==> src/rtl/alu_ctrl_issue.sv <==
// ID/EX control register for the 5-stage MIPS pipeline: decodes opcode/funct into
// the EX-stage ALU code and downstream stage controls, and tracks illegal encodings.
module alu_ctrl_issue #(
   parameter int ILLEGAL_CNT_W  = 8,
   parameter bit NOP_ON_ILLEGAL = 1'b1
) (
   input  logic                     clock__i,
   input  logic                     reset__i,
   input  logic                     valid__i,
   input  logic [31:0]              instr__i,
   input  logic                     stall__i,
   input  logic                     flush__i,
   output logic                     valid__o,
   output logic [2:0]               ALUCtrl__o,
   output logic                     ALUSrc__o,
   output logic                     RegDst__o,
   output logic                     RegWrite__o,
   output logic                     MemRead__o,
   output logic                     MemWrite__o,
   output logic                     MemToReg__o,
   output logic                     Branch__o,
   output logic                     illegal__o,
   output logic [ILLEGAL_CNT_W-1:0] illegalCnt__o
);

   localparam logic [2:0] ALU_ADD = 3'b010;
   localparam logic [2:0] ALU_SUB = 3'b110;
   localparam logic [2:0] ALU_AND = 3'b000;
   localparam logic [2:0] ALU_OR  = 3'b001;
   localparam logic [2:0] ALU_SLT = 3'b111;

   localparam logic [ILLEGAL_CNT_W-1:0] CNT_ONE = {{(ILLEGAL_CNT_W-1){1'b0}}, 1'b1};

   logic [5:0] opcode;
   logic [5:0] funct;
   logic [2:0] dec_alu;
   logic       dec_alu_src;
   logic       dec_reg_dst;
   logic       dec_reg_write;
   logic       dec_mem_read;
   logic       dec_mem_write;
   logic       dec_mem_to_reg;
   logic       dec_branch;
   logic       dec_illegal;

   assign opcode = instr__i[31:26];
   assign funct  = instr__i[5:0];

   // Illegal encodings leave every field at the bubble values, so the register
   // stage only has to choose the valid bit for them.
   always_comb begin
      dec_alu        = ALU_ADD;
      dec_alu_src    = 1'b0;
      dec_reg_dst    = 1'b0;
      dec_reg_write  = 1'b0;
      dec_mem_read   = 1'b0;
      dec_mem_write  = 1'b0;
      dec_mem_to_reg = 1'b0;
      dec_branch     = 1'b0;
      dec_illegal    = 1'b0;
      if (instr__i != 32'h0000_0000) begin
         case (opcode)
            6'b000000: begin
               dec_reg_dst   = 1'b1;
               dec_reg_write = 1'b1;
               case (funct)
                  6'b100000: dec_alu = ALU_ADD;
                  6'b100010: dec_alu = ALU_SUB;
                  6'b100100: dec_alu = ALU_AND;
                  6'b100101: dec_alu = ALU_OR;
                  6'b101010: dec_alu = ALU_SLT;
                  default: begin
                     dec_reg_dst   = 1'b0;
                     dec_reg_write = 1'b0;
                     dec_illegal   = 1'b1;
                  end
               endcase
            end
            6'b100011: begin
               dec_alu_src    = 1'b1;
               dec_mem_read   = 1'b1;
               dec_mem_to_reg = 1'b1;
               dec_reg_write  = 1'b1;
            end
            6'b101011: begin
               dec_alu_src   = 1'b1;
               dec_mem_write = 1'b1;
            end
            6'b000100: begin
               dec_alu    = ALU_SUB;
               dec_branch = 1'b1;
            end
            6'b001000: begin
               dec_alu_src   = 1'b1;
               dec_reg_write = 1'b1;
            end
            6'b001100: begin
               dec_alu       = ALU_AND;
               dec_alu_src   = 1'b1;
               dec_reg_write = 1'b1;
            end
            6'b001101: begin
               dec_alu       = ALU_OR;
               dec_alu_src   = 1'b1;
               dec_reg_write = 1'b1;
            end
            default: dec_illegal = 1'b1;
         endcase
      end
   end

   // Flush beats stall beats load; a stalled or flushed cycle never touches the
   // illegal tracking, so an instruction held under stall is counted once.
   always_ff @(posedge clock__i or posedge reset__i) begin
      if (reset__i) begin
         valid__o      <= 1'b0;
         ALUCtrl__o    <= 3'b000;
         ALUSrc__o     <= 1'b0;
         RegDst__o     <= 1'b0;
         RegWrite__o   <= 1'b0;
         MemRead__o    <= 1'b0;
         MemWrite__o   <= 1'b0;
         MemToReg__o   <= 1'b0;
         Branch__o     <= 1'b0;
         illegal__o    <= 1'b0;
         illegalCnt__o <= '0;
      end else if (flush__i || (!stall__i && !valid__i)) begin
         valid__o    <= 1'b0;
         ALUCtrl__o  <= ALU_ADD;
         ALUSrc__o   <= 1'b0;
         RegDst__o   <= 1'b0;
         RegWrite__o <= 1'b0;
         MemRead__o  <= 1'b0;
         MemWrite__o <= 1'b0;
         MemToReg__o <= 1'b0;
         Branch__o   <= 1'b0;
      end else if (!stall__i) begin
         valid__o    <= dec_illegal ? !NOP_ON_ILLEGAL : 1'b1;
         ALUCtrl__o  <= dec_alu;
         ALUSrc__o   <= dec_alu_src;
         RegDst__o   <= dec_reg_dst;
         RegWrite__o <= dec_reg_write;
         MemRead__o  <= dec_mem_read;
         MemWrite__o <= dec_mem_write;
         MemToReg__o <= dec_mem_to_reg;
         Branch__o   <= dec_branch;
         if (dec_illegal) begin
            illegal__o <= 1'b1;
            if (illegalCnt__o != {ILLEGAL_CNT_W{1'b1}}) begin
               illegalCnt__o <= illegalCnt__o + CNT_ONE;
            end
         end
      end
   end

endmodule

==> config.mk <==
export PLATFORM = ihp-sg13g2
export DESIGN_NAME = alu_ctrl_issue
export DESIGN_NICKNAME = d
export VERILOG_FILES = /design/src/rtl/alu_ctrl_issue.sv
export SDC_FILE = /design/constraint.sdc
export NUM_CORES = 1
export LEC_CHECK = 0
export ABC_AREA = 1
export BUFFER_PORTS_ARGS = -buffer_cell sg13g2_buf_2
export CORE_MARGIN = 24
export CORE_UTILIZATION = 53
export DETAILED_ROUTE_END_ITERATION = 7
export PLACE_DENSITY = 0.87
export SLEW_MARGIN = 20
export SYNTH_ARGS = -nofsm -noshare
export SYNTH_HDL_FRONTEND = slang
export SYNTH_SLANG_ARGS = --single-unit
==> constraint.sdc <==
create_clock -name clock__i -period 1.9 [get_ports clock__i]
set_clock_uncertainty 0.1 [all_clocks]
set_input_delay 0.38 -clock clock__i [delete_from_list [all_inputs] [get_ports clock__i]]
set_output_delay 0.38 -clock clock__i [all_outputs]
set_load 0.01 [all_outputs]
==> ihp-sg13g2_excerpts/config.mk <==
# From ihp-sg13g2/config.mk (excerpt)
# A value set with ?= is a default, which the design's own settings replace.
export DONT_USE_CELLS += \
sg13g2_lgcp_1 \
sg13g2_sighold \
sg13g2_slgcp_1 \
sg13g2_dfrbp_2
export CORE_MARGIN ?= 17.5
export PLACE_DENSITY ?= 0.65
export MIN_ROUTING_LAYER    ?= Metal2
export MAX_ROUTING_LAYER    ?= Metal5
==> ihp-sg13g2_excerpts/tech.lef <==
# From ihp-sg13g2/lef/sg13g2_tech.lef (excerpt)
LAYER Metal1
  TYPE ROUTING ;
  DIRECTION HORIZONTAL ;
  PITCH 0.42 ;
  WIDTH 0.16 ;
END Metal1
LAYER Metal2
  TYPE ROUTING ;
  DIRECTION VERTICAL ;
  PITCH 0.48 ;
  WIDTH 0.20 ;
END Metal2
LAYER Metal3
  TYPE ROUTING ;
  DIRECTION HORIZONTAL ;
  PITCH 0.42 ;
  WIDTH 0.20 ;
END Metal3
LAYER Metal4
  TYPE ROUTING ;
  DIRECTION VERTICAL ;
  PITCH 0.48 ;
  WIDTH 0.20 ;
END Metal4
LAYER Metal5
  TYPE ROUTING ;
  DIRECTION HORIZONTAL ;
  PITCH 0.42 ;
  WIDTH 0.20 ;
END Metal5
# From ihp-sg13g2/lef/sg13g2_stdcell.lef (excerpt)
SITE CoreSite
  CLASS CORE ;
  SIZE 0.48 BY 3.78 ;
END CoreSite
==> ihp-sg13g2_excerpts/setRC.tcl <==
# From ihp-sg13g2/setRC.tcl (excerpt)
# Resistance in kohm and capacitance in pF, per um of wire. Final timing uses extracted values instead.
set_layer_rc -layer Metal2 -resistance 2.53519E-03 -capacitance 1.69121E-04
set_layer_rc -layer Metal3 -resistance 1.54329E-03 -capacitance 1.82832E-04
set_layer_rc -layer Metal4 -resistance 6.31424E-04 -capacitance 1.66454E-04
set_layer_rc -layer Metal5 -resistance 6.84051E-04 -capacitance 8.57431E-05
set_wire_rc -signal -resistance 2.07259E-03 -capacitance 1.73072E-04
set_wire_rc -clock -resistance 2.48603E-03 -capacitance 1.44812E-04
==> ihp-sg13g2_excerpts/cells.lib <==
/* Parts of the Liberty data used for synthesis and timing (excerpt, values as in the source). It
   holds, for a selection of cell families, the type with the most total area after synthesis. Some
   cells of the worst setup path after layout are included. Some of that path's arcs have their
   delay table, with only the index points near the path's slews and loads. The other tables are
   samples, cut to their first index points. Everything else is left out. */
/* ihp-sg13g2/lib/sg13g2_stdcell_typ_1p20V_25C.lib */
library (sg13g2_stdcell_typ_1p20V_25C) {
  delay_model : table_lookup;
  capacitive_load_unit (1,pf);
  leakage_power_unit : "1pW";
  time_unit : "1ns";
  voltage_unit : "1V";
  nom_temperature : 25;
  nom_voltage : 1.2;
  operating_conditions (sg13g2_stdcell_typ_1p20V_25C) {
    process : 1;
    temperature : 25;
    voltage : 1.2;
  }
  power_lut_template (POWER_7x7ds1) {
    variable_1 : input_transition_time;
    variable_2 : total_output_net_capacitance;
  }
  lu_table_template (TIMING_DELAY_7x7ds1) {
    variable_1 : input_net_transition;
    variable_2 : total_output_net_capacitance;
  }
  power_lut_template (passive_POWER_7x1ds1) {
    variable_1 : input_transition_time;
  }
  cell (sg13g2_buf_2) {
    area : 9.072;
    pin (X) {
      direction : "output";
      function : "A";
      max_capacitance : 0.6;
      timing () {
        related_pin : "A";
        timing_sense : positive_unate;
        timing_type : combinational;
        cell_rise (TIMING_DELAY_7x7ds1) {
          index_1 ("0.0186, 0.0966");
          index_2 ("0.001, 0.0468");
          values ( \
            "0.0560683, 0.126202", \
            "0.0935084, 0.164723" \
          );
        }
      }
    }
    pin (A) {
      direction : "input";
      capacitance : 0.00261926;
    }
  }
  cell (sg13g2_dfrbpq_1) {
    area : 48.9888;
    cell_leakage_power : 510.516;
    pin (Q) {
      direction : "output";
      function : "IQ";
      max_capacitance : 0.3;
    }
    pin (CLK) {
      direction : "input";
      capacitance : 0.00276968;
      internal_power () {
        rise_power (passive_POWER_7x1ds1) {
          index_1 ("0.0186, 0.0966, 0.174");
          values ( \
            "0.0110468, 0.0106605, 0.0106869" \
          );
        }
      }
    }
    pin (D) {
      direction : "input";
      capacitance : 0.00141962;
    }
    pin (RESET_B) {
      direction : "input";
      capacitance : 0.00508666;
    }
    ff (IQ,IQN) {
      clear : "RESET_B'";
      clocked_on : "CLK";
      next_state : "D";
    }
  }
  cell (sg13g2_inv_1) {
    area : 5.4432;
    cell_leakage_power : 63.0032;
    pin (Y) {
      direction : "output";
      function : "!(A)";
      max_capacitance : 0.3;
    }
    pin (A) {
      direction : "input";
      capacitance : 0.00286745;
    }
  }
  cell (sg13g2_nand2_1) {
    area : 7.2576;
    cell_leakage_power : 81.2456;
    pin (Y) {
      direction : "output";
      function : "!(A*B)";
      max_capacitance : 0.3;
      timing () {
        related_pin : "B";
        timing_sense : negative_unate;
        timing_type : combinational;
        cell_fall (TIMING_DELAY_7x7ds1) {
          index_1 ("0.0186, 0.0966");
          index_2 ("0.001, 0.0234");
          values ( \
            "0.0350609, 0.128175", \
            "0.0596944, 0.16506" \
          );
        }
      }
      internal_power () {
        related_pin : "B";
        rise_power (POWER_7x7ds1) {
          index_1 ("0.0186, 0.0966, 0.174");
          index_2 ("0.001, 0.0234");
          values ( \
            "0.00191815, 0.00206323", \
            "0.00176814, 0.00192937", \
            "0.00188254, 0.00186873" \
          );
        }
      }
    }
    pin (A) {
      direction : "input";
      capacitance : 0.00288593;
    }
    pin (B) {
      direction : "input";
      capacitance : 0.00297812;
    }
  }
  cell (sg13g2_nand3_1) {
    area : 9.072;
    pin (Y) {
      direction : "output";
      function : "!(A*B*C)";
      max_capacitance : 0.3;
      timing () {
        related_pin : "A";
        timing_sense : negative_unate;
        timing_type : combinational;
        cell_rise (TIMING_DELAY_7x7ds1) {
          index_1 ("0.0186, 0.0966, 0.174");
          index_2 ("0.001, 0.0234");
          values ( \
            "0.0256186, 0.0893872", \
            "0.0492942, 0.132368", \
            "0.0610425, 0.166523" \
          );
        }
      }
    }
    pin (A) {
      direction : "input";
      capacitance : 0.00287977;
    }
    pin (B) {
      direction : "input";
      capacitance : 0.00300949;
    }
    pin (C) {
      direction : "input";
      capacitance : 0.00297917;
    }
  }
  cell (sg13g2_nor2_1) {
    area : 7.2576;
    cell_leakage_power : 82.9235;
    pin (Y) {
      direction : "output";
      function : "!(A+B)";
      max_capacitance : 0.3;
      timing () {
        related_pin : "A";
        timing_sense : negative_unate;
        timing_type : combinational;
        cell_fall (TIMING_DELAY_7x7ds1) {
          index_1 ("0.0186, 0.0966");
          index_2 ("0.001, 0.0234");
          values ( \
            "0.025147, 0.0766595", \
            "0.0514367, 0.123247" \
          );
        }
      }
    }
    pin (A) {
      direction : "input";
      capacitance : 0.00304068;
    }
    pin (B) {
      direction : "input";
      capacitance : 0.00291906;
    }
  }
  cell (sg13g2_nor2b_2) {
    area : 12.7008;
    pin (Y) {
      direction : "output";
      function : "!(A+!B_N)";
      max_capacitance : 0.6;
      timing () {
        related_pin : "A";
        timing_sense : negative_unate;
        timing_type : combinational;
        cell_fall (TIMING_DELAY_7x7ds1) {
          index_1 ("0.0966, 0.174, 0.3294");
          index_2 ("0.001, 0.0468");
          values ( \
            "0.0392955, 0.122412", \
            "0.0494213, 0.157155", \
            "0.06187, 0.209249" \
          );
        }
      }
    }
    pin (A) {
      direction : "input";
      capacitance : 0.00567165;
    }
    pin (B_N) {
      direction : "input";
      capacitance : 0.00268047;
    }
  }
}
---- After elaboration in Yosys (flattened, before gate mapping) ----
Index checks and enable logic that the tools add are counted.
word-level totals
  bits in registers ....................... 19
  input bits .............................. 37
  output and inout bits ................... 20
cells by class
  $add $sub $neg .......................... 1
  eq/ne operators ......................... 13
  mux-type cells .......................... 36
  bitwise operators ....................... 2
  reduce and logical (&&, ||, !) cells .... 12
operators by type and width
  kind                 number
  $eq 6x6->1 const B   7
  $reduce_bool 32->1   1
  $mux 1               29
  $pmux 3 s4           2
  $eq 6x4->1 const B   3
  $reduce_or 5->1      2
  $mux 3               3
  $add 8x1->8 const B  1
  $ne 8x8->1 const B   1
  $eq 6x3->1 const B   1
  $logic_not 6->1      1
  $reduce_or 6->1      1
  $pmux 1 s2           2
  $reduce_and 4->1     1
  $reduce_or 4->1      1
  $reduce_and 3->1     1
  $logic_not 1->1      2
  $ne 2x1->1 const B   1
  $not 1->1            2
  $logic_and 1x1->1    1
  $logic_or 1x1->1     1

---- Logic depth before layout (Yosys ltp) ----
  depth after elaboration ................. 8
  depth in mapped cells ................... 10

---- Worst setup path before layout ----
No wires, ideal clock.
  path kind ............................... input port to flip-flop
  start point ............................. input instr__i[28]
  end point ............................... register illegalCnt__o[0]
  library setup time ...................... 120 ps
  arrival ................................. 1083 ps
  setup slack ............................. 597 ps
  stages .................................. 9
  buffers on the path ..................... 0
  path through ............................ nand2_1 nor2_1 nand2_1 nand2_1 nor2_2 nor2b_2 nand4_1 nand2_1 nand2_1
between the ends
  cells in the longest elaborated chain, start to end .. 5
  elaborated cells between the ends (all ways) .. 12
  those cells by class .................... eq/ne (6); mux (2); reduce/logical (4)
RTL lines
  what                                line  source
  start: declaration                  10    input logic [31:0] instr__i,
  $eq 6x4->1 (tied with other cells)  62    case (opcode)
  $reduce_or 6->1 (no line)           -
  $pmux 1 s2                          62
  $mux 1 *                            61    if (instr__i != 32'h0000_0000) begin
  $reduce_and 4->1 (no line) *        -
  end signal: assignment              150   illegalCnt__o <= illegalCnt__o + CNT_ONE;
  end: declaration                    23    output logic [ILLEGAL_CNT_W-1:0] illegalCnt__o
Mark *: on every way between the ends. The rest lies on a longest branch, timed or not.
A chain may end at the register's enable or synchronous reset.

---- Worst setup path after layout ----
  start point ............................. input instr__i[30]
  end point ............................... register illegalCnt__o[3]
Same word-level chain as after synthesis.

---- Use of the excerpt's cells after synthesis ----
instances and area
  cell type         number  area of all instances (µm²)
  dfrbpq_1          19      930.8
  nand2_1           37      268.5
  nor2_1            23      166.9
  nand3_1           17      154.2
  inv_1             23      125.2
  nor2b_2           4       50.8
  buf_2             1       9.1
  other types (18)  44      460.7
  total             168     2166.3

---- Slew, load and delay along the final worst setup path ----
With extracted wires. A load is pins plus wire; the timer also models wire resistance, so a delay can differ from the table's value at that load.
start of the path
  path kind ............................... input port to flip-flop
  arrival at the input port ............... 0.3800 ns
arcs
  cell type  pins    edges         input wire delay (ns)  input transition (ns)  output load (pF)  arc delay (ns)  output arrival (ns)
  buf_2      A -> X  rise -> rise  0.0000                 0.0001                 0.0167            0.0710          0.4510
  nor2_1     A -> Y  rise -> fall  0.0002                 0.0434                 0.0034            0.0398          0.4911
  nand3_1    A -> Y  fall -> rise  0.0000                 0.0261                 0.0213            0.0871          0.5783
  nor2b_2    A -> Y  rise -> fall  0.0003                 0.1025                 0.0249            0.0842          0.6628
  nand2_1    B -> Y  fall -> rise  0.0002                 0.0622                 0.0155            0.0883          0.7513
  nand2_1    A -> Y  rise -> fall  0.0001                 0.0799                 0.0085            0.0844          0.8358
  nor2b_2    A -> Y  fall -> rise  0.0001                 0.0674                 0.0094            0.0704          0.9063
  nand4_1    A -> Y  rise -> fall  0.0001                 0.0626                 0.0335            0.3336          1.2400
  nand2_1    A -> Y  fall -> rise  0.0010                 0.3852                 0.0050            0.0987          1.3397
  nand2_1    B -> Y  rise -> fall  0.0000                 0.0871                 0.0064            0.0815          1.4212
end of the path
  arrival ................................. 1.4213 ns
  required time ........................... 1.8646 ns
  setup slack ............................. 0.4433 ns

==> impl_metrics.json <==
{
  "power_density_nw_per_um2": 324.8,
  "comb_power_share_pct": 16.8,
  "yosysWarnings": 1,
  "hold_buffers": 0,
  "grt_usage_pct": 6.079,
  "io_pins": 57,
  "drive_above_1_share_pct": 31.03,
  "max_freq_mhz": 686.5,
  "cp-end-kind": "flop",
  "globalplace.congestion": 0.5909,
  "core_area_um2": 3861,
  "synth_seq_cells": 19,
  "synth_top_area_share_pct": 42.97,
  "status": "finished clean",
  "syn_nets": 205,
  "worst_slack_ps": 443.3,
  "antenna_found_initial": 0,
  "cts_buffers": 5,
  "final_common_cell": "buf_2",
  "slew_violations": 0,
  "row_count": 16,
  "max-cap-violations": 0,
  "synth_area_leaders": "dfrbpq_1 43%, nand2_1 12%, nor2_1 7.7%",
  "start_util_pct": 56.11,
  "drt_iter0_drc": 102,
  "synth_top_area_cell": "dfrbpq_1",
  "p_int_w": 0.0007077,
  "arrival_ps": 1420,
  "dpl.hpwl_um": 4522,
  "port_buffers": 56,
  "drcViolationCount": 0,
  "grt_start_max_net_pins": 9,
  "synth.distinct_cells": 25,
  "dieArea_um2": 12530,
  "tightest_slew_ps": 385.2,
  "n_antenna_cell": 0,
  "clock_sinks": 19,
  "hold_path.class": "reg2reg",
  "p_switching_w": 0.0001792,
  "htreeDepth": 2,
  "viasPerCell": 5.457,
  "setup_viol": 0,
  "avgRoutedWirePerCell_um": 22.63,
  "start_kind": "primary input",
  "yosysSeqAreaShare_pct": 42.97,
  "place_ws_ps": 263.1,
  "crit_path_max_fanout": 7,
  "totalWireLength_um": 5249,
  "cts-resized-gates": 0,
  "fin_nets": 270,
  "fin_tns_setup_ps": 0,
  "cts_tree": "done",
  "p_clk_share_pct": 15.1,
  "slew_headroom_pct": 84.64,
  "syn_inst": 168,
  "postSynthAreaPerCell_um2": 12.90,
  "period_needed_ps": 1457,
  "overflow": 0,
  "tap_cells": 0,
  "required_ps": 1860,
  "die_x_um": 111.9,
  "grt_pass1_wl_um": 8164,
  "clkTransAtPathRegs_ps": 50,
  "p_total_w": 0.0008870,
  "fp.dieH_um": 111.9,
  "cts-root-buf": "buf_2",
  "peakVddDrop_v": 0.001516,
  "cts_setup_buffers": 0,
  "drtPass1Iterations": 4,
  "drv_fanout": 0,
  "finalHoldViolations": 0,
  "rr_worst_depth": 8,
  "clock_latency_ps": 190,
  "switching_share_pct": 20.21,
  "crit_type": "in2reg",
  "rsz0062_at_grt": "false",
  "final_cell_mix": "61 x buf_2, 37 x nand2_1, 24 x inv_1",
  "whs_path_depth": 1,
  "syn_area_um2": 2166,
  "seq_power_share_pct": 68.1,
  "cellLeakagePower_nw": 82.97,
  "cts_buffer_depth": 2,
  "ant_nets": 0,
  "grt_pass1_vias": 1289,
  "vias": 1266,
  "period_share_pct": 76.67,
  "areaGrowthSynthToFinish_pct": 26.05
}
## synth_stat cells (all sizes together)
library cell / instances
nand2: 40
inv: 25
nor2: 24
dfrbpq: 19
nand3: 17
o21ai: 9
nor2b: 7
nand2b: 4
nor3: 4
a21oi: 3
a22oi: 3
buf: 3
xor2: 3
a21o: 2
xnor2: 2
a221oi: 1
and2: 1
nand4: 1
## power groups by stage
stage | logic, W | clock network (W) | registers (W)
2_1_floorplan | 0.0000710 | 0 | 0.000614
5_1_grt | 0.000165 | 0.000153 | 0.000608
6_report | 0.000149 | 0.000134 | 0.000604
3_5_place_dp | 0.000149 | 0 | 0.000613
3_3_place_gp | 0.000141 | 0 | 0.000610
4_1_cts | 0.000150 | 0.000137 | 0.000604
## per-layer routing
metal | vias up | global-route usage, % | wire length, um
Metal1 | 671 | - | -
Metal2 | 539 | 15.07 | 2613
Metal3 | 56 | 9.858 | 2415
Metal4 | 0 | 0 | 220
Metal5 | - | 0 | 0
## critical path, stage by stage
cell	delay [ps]
buf_2	70
nor2_1	40
nand3_1	90
nor2b_2	80
nand2_1	90
nand2_1	80
nor2b_2	70
nand4_1	330
nand2_1	100
nand2_1	80
## logic make-up after synthesis
group / after synthesis / share of synthesized area, %
AND/OR/NAND/NOR: 98 / 37.44
XOR/XNOR: 5 / 3.350
buffers and inverters: 28 / 7.873
flip-flops: 19 / 42.97
AO/OA/AOI/OAI: 18 / 8.370
## area by class of cell
type	instances	area [um2]
sequential	19	930.8
fill	207	1130
clock inverter	1	5.443
clock buffer	5	45.36
inverter	25	139.7
timing repair buffer	61	544.3
multi-input combinational	121	1065
## state kept, by name (all words and copies together), names as in the netlist
name	flops
ALUCtrl__o	3
illegalCnt__o	8
MemWrite__o	1
Branch__o	1
illegal__o	1
valid__o	1
RegWrite__o	1
ALUSrc__o	1
MemToReg__o	1
RegDst__o	1
## final timing paths
path / from / end / slack (ps)
worst min register to register: illegal__o$_DFFE_PP0P_ / illegal__o$_DFFE_PP0P_ / 190
worst max-delay path: instr__i[30] / illegalCnt__o[3]$_DFFE_PP0P_ / 440
worst min-delay path: illegal__o$_DFFE_PP0P_ / illegal__o$_DFFE_PP0P_ / 190
max in group asynchronous: reset__i / illegalCnt__o[3]$_DFFE_PP0P_ / 1030
worst max register to register: illegalCnt__o[0]$_DFFE_PP0P_ / illegalCnt__o[3]$_DFFE_PP0P_ / 540
min in group asynchronous: reset__i / illegal__o$_DFFE_PP0P_ / 390
## through the flow
step                      cells  utilization, %  area, um2  hold WS (ps)
after floorplan             168               -       2166         189.1
after CTS                   232           70.72       2731         191.6
after global routing        232           70.72       2731         205.5
after global placement      226           69.41       2680         172.4
final                       232           70.72       2731         186.7
after detailed placement    226           69.41       2680         174.4
(Power assumes the default switching activity.)
